<file path="src/rtl/csr_trap_sequencer.sv">
// Sequences machine-mode trap/interrupt entry and mret exit: latches commit-time state,
// issues the CSR write burst, then a one-cycle fetch redirect.
module csr_trap_sequencer #(
  parameter int unsigned CSR_ADDR_WIDTH = 12,
  parameter int unsigned REG_DATA_WIDTH = 32
) (
  input  logic                      clk,
  input  logic                      rst,
  input  logic                      commit_trap_req,
  input  logic [REG_DATA_WIDTH-1:0] commit_trap_cause,
  input  logic [REG_DATA_WIDTH-1:0] commit_trap_pc,
  input  logic [REG_DATA_WIDTH-1:0] commit_trap_tval,
  input  logic                      commit_mret_req,
  input  logic                      commit_int_allow,
  input  logic [REG_DATA_WIDTH-1:0] commit_int_pc,
  input  logic [REG_DATA_WIDTH-1:0] csrf_all_mie_data,
  input  logic [REG_DATA_WIDTH-1:0] csrf_all_mip_data,
  input  logic [REG_DATA_WIDTH-1:0] csrf_all_mstatus_data,
  input  logic [REG_DATA_WIDTH-1:0] csrf_all_mepc_data,
  output logic [CSR_ADDR_WIDTH-1:0] trap_csrf_read_addr,
  input  logic [REG_DATA_WIDTH-1:0] csrf_trap_read_data,
  output logic [CSR_ADDR_WIDTH-1:0] trap_csrf_write_addr,
  output logic [REG_DATA_WIDTH-1:0] trap_csrf_write_data,
  output logic                      trap_csrf_we,
  output logic                      trap_commit_busy,
  output logic                      trap_fetch_jump,
  output logic [REG_DATA_WIDTH-1:0] trap_fetch_jump_pc
);
  localparam int unsigned W = REG_DATA_WIDTH;

  typedef enum logic [2:0] {
    IDLE, W_MEPC, W_MCAUSE, W_MTVAL, W_MSTATUS, R_MSTATUS, JUMP
  } state_e;

  state_e       state_q, state_d;
  logic [W-1:0] epc_q, epc_d, cause_q, cause_d, tval_q, tval_d;
  logic [W-1:0] mtvec_q, mtvec_d, mstatus_q, mstatus_d;
  logic [3:0]   code_q, code_d;
  logic         int_q, int_d, mret_q, mret_d;

  logic [W-1:0] irq_bits;
  logic         irq_pending;
  logic [3:0]   irq_code;
  logic [W-1:0] mtvec_base;

  assign trap_csrf_read_addr = CSR_ADDR_WIDTH'(12'h305);
  assign trap_commit_busy    = (state_q != IDLE);
  assign mtvec_base          = {mtvec_q[W-1:2], 2'b00};

  always_comb begin
    irq_bits    = csrf_all_mie_data & csrf_all_mip_data & W'(12'h888);
    irq_pending = commit_int_allow && csrf_all_mstatus_data[3] && (|irq_bits);
    // MEI beats MSI beats MTI
    if (irq_bits[11])     irq_code = 4'd11;
    else if (irq_bits[3]) irq_code = 4'd3;
    else                  irq_code = 4'd7;
  end

  always_comb begin
    state_d              = state_q;
    epc_d                = epc_q;
    cause_d              = cause_q;
    tval_d               = tval_q;
    mtvec_d              = mtvec_q;
    mstatus_d            = mstatus_q;
    code_d               = code_q;
    int_d                = int_q;
    mret_d               = mret_q;
    trap_csrf_we         = 1'b0;
    trap_csrf_write_addr = '0;
    trap_csrf_write_data = '0;
    trap_fetch_jump      = 1'b0;
    trap_fetch_jump_pc   = '0;
    case (state_q)
      IDLE: begin
        if (commit_trap_req) begin
          epc_d     = commit_trap_pc;
          cause_d   = commit_trap_cause;
          tval_d    = commit_trap_tval;
          mtvec_d   = csrf_trap_read_data;
          mstatus_d = csrf_all_mstatus_data;
          code_d    = '0;
          int_d     = 1'b0;
          mret_d    = 1'b0;
          state_d   = W_MEPC;
        end else if (irq_pending) begin
          epc_d     = commit_int_pc;
          cause_d   = {1'b1, (W-1)'(irq_code)};
          tval_d    = '0;
          mtvec_d   = csrf_trap_read_data;
          mstatus_d = csrf_all_mstatus_data;
          code_d    = irq_code;
          int_d     = 1'b1;
          mret_d    = 1'b0;
          state_d   = W_MEPC;
        end else if (commit_mret_req) begin
          int_d   = 1'b0;
          mret_d  = 1'b1;
          state_d = R_MSTATUS;
        end
      end
      W_MEPC: begin
        trap_csrf_we         = 1'b1;
        trap_csrf_write_addr = CSR_ADDR_WIDTH'(12'h341);
        trap_csrf_write_data = epc_q;
        state_d              = W_MCAUSE;
      end
      W_MCAUSE: begin
        trap_csrf_we         = 1'b1;
        trap_csrf_write_addr = CSR_ADDR_WIDTH'(12'h342);
        trap_csrf_write_data = cause_q;
        state_d              = W_MTVAL;
      end
      W_MTVAL: begin
        trap_csrf_we         = 1'b1;
        trap_csrf_write_addr = CSR_ADDR_WIDTH'(12'h343);
        trap_csrf_write_data = tval_q;
        state_d              = W_MSTATUS;
      end
      W_MSTATUS: begin
        trap_csrf_we                = 1'b1;
        trap_csrf_write_addr        = CSR_ADDR_WIDTH'(12'h300);
        trap_csrf_write_data        = mstatus_q;
        trap_csrf_write_data[7]     = mstatus_q[3];
        trap_csrf_write_data[3]     = 1'b0;
        trap_csrf_write_data[12:11] = 2'b11;
        state_d                     = JUMP;
      end
      R_MSTATUS: begin
        // mret restores from the live mstatus, not a latched copy
        trap_csrf_we                = 1'b1;
        trap_csrf_write_addr        = CSR_ADDR_WIDTH'(12'h300);
        trap_csrf_write_data        = csrf_all_mstatus_data;
        trap_csrf_write_data[3]     = csrf_all_mstatus_data[7];
        trap_csrf_write_data[7]     = 1'b1;
        trap_csrf_write_data[12:11] = 2'b11;
        state_d                     = JUMP;
      end
      JUMP: begin
        trap_fetch_jump = 1'b1;
        if (mret_q)
          trap_fetch_jump_pc = csrf_all_mepc_data;
        else if (int_q && (mtvec_q[1:0] == 2'b01))
          trap_fetch_jump_pc = mtvec_base + W'({code_q, 2'b00});
        else
          trap_fetch_jump_pc = mtvec_base;
        state_d = IDLE;
      end
      default: state_d = IDLE;
    endcase
  end

  always_ff @(posedge clk) begin
    if (rst) begin
      state_q   <= IDLE;
      epc_q     <= '0;
      cause_q   <= '0;
      tval_q    <= '0;
      mtvec_q   <= '0;
      mstatus_q <= '0;
      code_q    <= '0;
      int_q     <= 1'b0;
      mret_q    <= 1'b0;
    end else begin
      state_q   <= state_d;
      epc_q     <= epc_d;
      cause_q   <= cause_d;
      tval_q    <= tval_d;
      mtvec_q   <= mtvec_d;
      mstatus_q <= mstatus_d;
      code_q    <= code_d;
      int_q     <= int_d;
      mret_q    <= mret_d;
    end
  end
endmodule

</file>
<file path="config.mk">
export PLATFORM = asap7
export DESIGN_NAME = csr_trap_sequencer
export DESIGN_NICKNAME = d
export VERILOG_FILES = /design/src/rtl/csr_trap_sequencer.sv
export SDC_FILE = /design/constraint.sdc
export NUM_CORES = 1
export LEC_CHECK = 0
export CAP_MARGIN = 5
export CORE_MARGIN = 0.75
export CORE_UTILIZATION = 34
export CORNER = TC
export DETAILED_ROUTE_END_ITERATION = 6
export DONT_BUFFER_PORTS = 1
export SLEW_MARGIN = 30
export SYNTH_ARGS = -nofsm -noshare
export SYNTH_HDL_FRONTEND = slang
export SYNTH_SLANG_ARGS = --single-unit
</file>
<file path="constraint.sdc">
# times in ps, capacitances in fF
create_clock -name clk -period 330 [get_ports clk]
set_input_delay 66 -clock clk [delete_from_list [all_inputs] [get_ports clk]]
set_output_delay 66 -clock clk [all_outputs]
set_load 2 [all_outputs]
</file>
==> results by group, run 1 <==
Outcome
  – Status: complete, but fails checks
  – Failing checks: setup timing

Floorplanning
  – Core area: 391 um^2
  – Core Rows: 73
  – Die X: 21.4 um
  – Die Y-Extent: 21.4 um
  – Initial Util: 0.344
  – Die area: 457 um^2
  – I/O pin cnt: 384

Drt
  – First-pass DRT Iterations: 5
  – DR vias: 12194
  – WL per Instance: 2.93 um
  – DRT antenna net count: 0
  – DRC: 0
  – Detailed-route wire length: 4410 um
  – First DRT Iteration DRCs: 316
  – Via-to-Cell Ratio: 8.11

Clock tree
  – Reg clk slew, reported paths: 19 ps
  – Clock buffers created by TritonCTS: 17
  – Root buffer cell: BUFx4
  – Clock sink total: 165
  – CTS H-tree depth: 4
  – Clock insertion delay at the later pin of the skew report: 91 ps
  – CTS tree: built
  – Maximum buffer depth of the clock tree: 2

Critical path
  – CP top delay family: simple AND/OR/NAND/NOR gates
  – Cells along the critical path: OR2x2 > OR4x2 > OR4x1 > OR4x1 > AO32x1
  – CP max FO: 8
  – Crit. End Element: primary output
  – CP most frequent cell: OR4x1
  – Worst path buffer plus inverter count: 0
  – Startpoint Class: register
  – Crit path DAT: 368 ps
  – Crit Path Class: reg -> out
  – Worst EP required: 264 ps
  – Worst path slowest cell: OR4x2
  – CP peak stage delay: 61 ps

STA
  – Setup TNS: -4422 ps
  – Clock Skews: 8.81 ps
  – Final setup fails: 75
  – Final period utilization: 1.32
  – Worst-Margin Slew: 146 ps
  – Slew margin rel.: 0.544
  – Slew Viols, Final: 0
  – Final hold viol count: 0
  – Fmax: 2.30 GHz
  – RSZ-0062 raised after global routing: true
  – Min cycle time layout: 434 ps
  – Hold slack: 7.80 ps
  – Final Worst Setup Slack: -104 ps

Logic synthesis
  – Count of state elements after synthesis: 165
  – Syn Area/Cell: 0.126 um^2
  – Post-synth ARST share: 0
  – Mapped cell area: 134 um^2
  – Sequential fraction of the synthesis area: 0.359
  – Synth warnings: 1
  – Most used DFF post-synth: DFFHQNx1
  – Mapped Cells: 1061
  – Netlist cell types: 39

Place
  – Dpl cells: 1195
  – Gpl congestion: 0.604
  – Port buffer count: 0
  – DP Wirelength: 2870 um
  – Placed inst area: 138 um^2

Global route
  – First-pass GRT wire length: 6120 um
  – Total track usage: 0.110
  – Grt ovf: 0
  – Largest net degree at the start of global routing: 83
  – Vias in the first global route: 10691

Power and ir drop
  – Comb pwr share: 0.473
  – Seq pwr share: 0.339
  – Power density cells: 16700 nW/um^2
  – Internal power: 1.85 mW
  – Leak Pwr: 172 nW
  – VDD IR max: 0.00464 V
  – Clk pwr share: 0.188
  – Psw: 1.05 mW
  – Sw frac: 0.363

Cells and area
  – Share of layout cells above drive strength 1: 0.487
  – Ant diodes: 0
  – Design area: 173 um^2
  – Synth-to-Final Area Change: 29.1%
  – Final Non-Filler Cells: 1504
  – Layout Nets: 1639

Job
  – Max Cap Violations: 0

Hold path
  – Worst hold path type: in -> reg
==> cell usage after synthesis, drive strengths merged (2+ instances only) <==
cell type	count	area share
AO22	9	0.0090
OR5	5	0.0043
AO21	65	0.042
AOI21	3	0.0026
NAND2	109	0.071
XOR2	6	0.0072
AND2	49	0.032
XNOR2	6	0.0073
OA21	8	0.0061
OR3	29	0.019
AOI211	2	0.0026
OAI22	30	0.033
NOR2	21	0.014
OR4	25	0.019
AO221	25	0.027
DFFHQN	165	0.36
OR2	28	0.018
AO32	81	0.070
AND3	19	0.012
AND5	10	0.0087
INV	103	0.034
OA211	119	0.10
AND4	6	0.0046
BUF	119	0.075
NOR3	3	0.0036
OAI21	8	0.0070
NAND3	2	0.0024
==> power by group through the flow <==
| stage | Clock (mW) | Sequential (mW) | Combinational, mW |
|---|---|---|---|
| finish | 0.544 | 0.982 | 1.37 |
| global route | 0.566 | 0.990 | 1.42 |
| CTS | 0.546 | 0.982 | 1.25 |
| detailed placement | 0 | 1.00 | 1.00 |
| global placement | 0 | 1.00 | 0.995 |
| floorplan | 0 | 1.00 | 0.866 |
==> cells by family (layout without fill, tap and decap cells) <==
group	Yosys count	count (layout)	synth area share
AO/OA/AOI/OAI	354	356	0.309
XOR/XNOR	12	12	0.0145
buffers and inverters	222	497	0.109
flip-flops	165	165	0.359
other	2	19	0.000652
AND/OR/NAND/NOR	306	309	0.209
==> per-layer routing <==
metal  share of wire  up-vias  GRT usage  wire [um]
M1                 -     4418          -          -
M2              0.37     6565      0.247       1630
M3              0.47      997      0.216       2060
M4              0.11      214     0.0377        489
M5             0.051        0     0.0341        224
M6                 0        0          0          0
M7                 0        -          0          0
==> worst register-to-register path: stages (launching register included) <==
cell and delay (ps):
DFFHQNx2 61, BUFx6f 26, BUFx12f 22, BUFx6f 17, AND3x4 27, BUFx6f 19, OAI21x1 16, BUFx3 26
BUFx4 46, OR2x2 35, OA211x2 34
==> registers in the layout, indices dropped and copies added (netlist names) <==
register   flops
mtvec_q       32
tval_q        32
state_q        3
int_q          1
mstatus_q     29
cause_q       32
epc_q         32
mret_q         1
code_q         3
==> stage by stage <==
stage	setup slack (ps)	utilization	power, mW
after floorplan	-12.5	-	1.87
after global placement	-5.88	0.354	2.00
after detailed placement	-6.06	0.354	2.00
after CTS	-100	0.426	2.77
after global routing	-119	0.443	2.98
final	-104	0.443	2.90
==> cell type report <==
cell class | instances | area, um^2
inverters | 103 | 4.72
well taps | 146 | 4.26
repair buffers | 363 | 35.1
tie cells | 19 | 0.831
multi-input cells | 677 | 74.1
fillers | 1899 | 217
clock buffers | 19 | 4.01
flip-flops and latches | 165 | 48.1
clock inverters | 12 | 2.11
==> timing repair <==
action / in CTS / in global routing
pin swaps: 71 / 48
hold endpoints to repair: 109 / 29
setup buffers: 36 / 17
gates resized for setup: 111 / 59
gates cloned: 18 / 7
setup endpoints to repair: 70 / 76
hold buffers: 172 / 31
==> cells in the final DEF (no fill, tap or decap), types with 8 or more instances in the layout <==
master    instances
AND5x1            9
AO32x1           81
OR2x2            28
OR3x1            28
OAI22x1          30
AND3x1           11
INVx1            97
OA211x2         119
AO21x1           54
OAI21x1           8
BUFx3            89
BUFx12f          20
AO221x1          25
DFFHQNx1        164
BUFx2           203
NAND2x1         106
AND2x2           45
OR4x1            24
BUFx10           18
AO22x2            9
NOR2x1           20
TIELOx1          15
OA21x2           10
AO21x2           11
BUFx6f           37
==> final timing paths <==
check,startpoint,to,slack (ps),depth (start not counted)
max,int_q$_SDFFE_PP0P_,trap_fetch_jump_pc[24],-104,5
min,commit_trap_req,code_q[1]$_SDFFE_PP0P_,8,2
max reg2reg,state_q[0]$_SDFFE_PP0P_,mtvec_q[31]$_SDFFE_PP0P_,-7,10
min reg2reg,cause_q[31]$_SDFFE_PP0P_,cause_q[31]$_SDFFE_PP0P_,74,2
Power figures use the tool's default switching activity.
==> inputs of run 2 (changes only) <==
--- a/config.mk
+++ b/config.mk
@@ -11,6 +11,7 @@
 export CORNER = TC
 export DETAILED_ROUTE_END_ITERATION = 6
 export DONT_BUFFER_PORTS = 1
+export SETUP_SLACK_MARGIN = 2.0
 export SLEW_MARGIN = 30
 export SYNTH_ARGS = -nofsm -noshare
 export SYNTH_HDL_FRONTEND = slang
==> constraint.sdc (replaced) <==
# times in ps, capacitances in fF
create_clock -name clk -period 485 [get_ports clk]
set_input_delay 97 -clock clk [delete_from_list [all_inputs] [get_ports clk]]
set_output_delay 97 -clock clk [all_outputs]
set_load 2 [all_outputs]
==> results by group, run 2 (synthesis results as in run 1) <==
STA
  – Min cycle time layout: 470 ps
  – Worst-Margin Slew: 183 ps
  – Hold slack: 9.56 ps
  – Clock Skews: 6.32 ps
  – Fmax: 2.13 GHz
  – Slew Viols, Final: 0
  – Final hold viol count: 0
  – Final setup fails: 0
  – RSZ-0062 raised after global routing: true
  – Final period utilization: 0.969
  – Slew margin rel.: 0.428
  – Setup TNS: 0 ps

Hold path
  – Worst hold path type: in -> reg
  – HP Start: commit_trap_cause[29]

Place
  – Port buffer count: 0
  – Gpl congestion: 0.608
  – DP Wirelength: 2720 um

Clock tree
  – Clock insertion delay at the later pin of the skew report: 89 ps
  – Maximum buffer depth of the clock tree: 2
  – Reg clk slew, reported paths: 19 ps
  – CTS tree: built
  – CTS H-tree depth: 4
  – Clock buffers created by TritonCTS: 17
  – Clock sink total: 165
  – Root buffer cell: BUFx4

Cells and area
  – Share of layout cells above drive strength 1: 0.305
  – Most frequent cells in the layout: 159 x DFFHQNx1, 119 x OA211x2, 109 x NAND2x1
  – Layout Nets: 1321
  – Ant diodes: 0
  – Commonest non-fill, non-tap cell in the layout: DFFHQNx1
  – Final Util: 0.361
  – Synth-to-Final Area Change: 5.10%
  – FILL cells: 1905

Critical path
  – Crit. End Element: primary output
  – Register-to-Register Path Depth: 6
  – Startpoint Class: register
  – CP max FO: 4
  – Crit Path Class: reg -> out
  – Worst R2R End: mtvec_q[14]$_SDFFE_PP0P_
  – Worst EP required: 388 ps
  – Crit path DAT: 373 ps
  – Critical Path Start: mtvec_q[19]$_SDFFE_PP0P_
  – Last element of the critical path: trap_fetch_jump_pc[28]
  – R2r setup slk: 60 ps
  – FF-to-FF Start: state_q[2]$_SDFFE_PP0P_

Global route
  – Total track usage: 0.0972
  – Grt ovf: 0
  – First-pass GRT wire length: 5410 um
  – Largest net degree at the start of global routing: 111
  – Vias in the first global route: 9186

Floorplanning
  – Core Rows: 73
  – Core area: 391 um^2
  – Die Y-Extent: 21.4 um
  – Initial Util: 0.344
  – Die area: 457 um^2
  – I/O pin cnt: 384
  – Die X: 21.4 um

Drt
  – Detailed-route wire length: 3840 um
  – DRT antenna net count: 0
  – First DRT Iteration DRCs: 361
  – WL per Instance: 3.24 um
  – Via-to-Cell Ratio: 8.72
  – DRC: 0
  – DR vias: 10349
  – First-pass DRT Iterations: 4

Power and ir drop
  – VDD IR max: 0.00296 V
  – Leak Pwr: 120 nW
  – Power density cells: 12000 nW/um^2

Outcome
  – Status: finished, final reports clean

Job
  – Max Cap Violations: 0
run 2: how the worst min path moves through the flow:
stage	end	slack, ps	cells past startpoint
after floorplan	tval_q[10]$_SDFFE_PP0P_	65	2
after global placement	tval_q[10]$_SDFFE_PP0P_	66	2
after detailed placement	tval_q[10]$_SDFFE_PP0P_	67	2
after CTS	cause_q[19]$_SDFFE_PP0P_	4	1
after global routing	cause_q[6]$_SDFFE_PP0P_	0.7	1
final	cause_q[29]$_SDFFE_PP0P_	10	1
run 2: layer usage:
metal  part of all wire  vias up  GRT usage  routed length, um
M7                    0        -          0                  0
M6                    0        0          0                  0
M5                0.078        4     0.0509                301
M4                 0.13      250     0.0502                488
M3                 0.42      815      0.168               1600
M2                 0.38     5497      0.214               1450
M1                    -     3783          -                  -
run 2: cell type report:
cell class                 instances  area (um^2)  area share
clock buffer                      19         3.88      0.0275
clock inverter                    13         2.99      0.0212
inverter                         103         4.58      0.0325
multi-input combinational        674         71.7       0.509
sequential                       165         48.2       0.342
tap                              146         4.26      0.0302
tie                               19        0.831     0.00589
timing repair buffer              48         4.56      0.0324
run 2: what timing repair did:
action	CTS	global route
hold buffers	1	0
endpoints found under the setup margin	34	26
setup buffers	8	20
resized for setup	10	5
gates cloned	0	2
endpoints found under the hold margin	1	0
pin swaps	1	4
run 2: critical path, cell delays in order, from the launching register on:
cell and delay [ps]:
DFFHQNx1 63, OR4x1 51, OR5x1 59, OR3x1 39
OA211x2 34, AO221x1 38
run 2: stage by stage:
step | instance area (um^2) | setup WS (ps) | std cells | power [mW]
2_1_floorplan | 135 | 111 | 1078 | 1.27
3_3_place_gp | 131 | 78.2 | 1124 | 1.30
3_5_place_dp | 131 | 76.1 | 1124 | 1.30
4_1_cts | 139 | 3.48 | 1165 | 1.68
5_1_grt | 141 | 0.591 | 1187 | 1.75
6_report | 141 | 15.2 | 1187 | 1.69
run 2: power by group:
group          internal [mW]  switching, mW
Sequential             0.590         0.0872
Clock                  0.187          0.189
Combinational          0.275          0.366
Total                   1.05          0.642
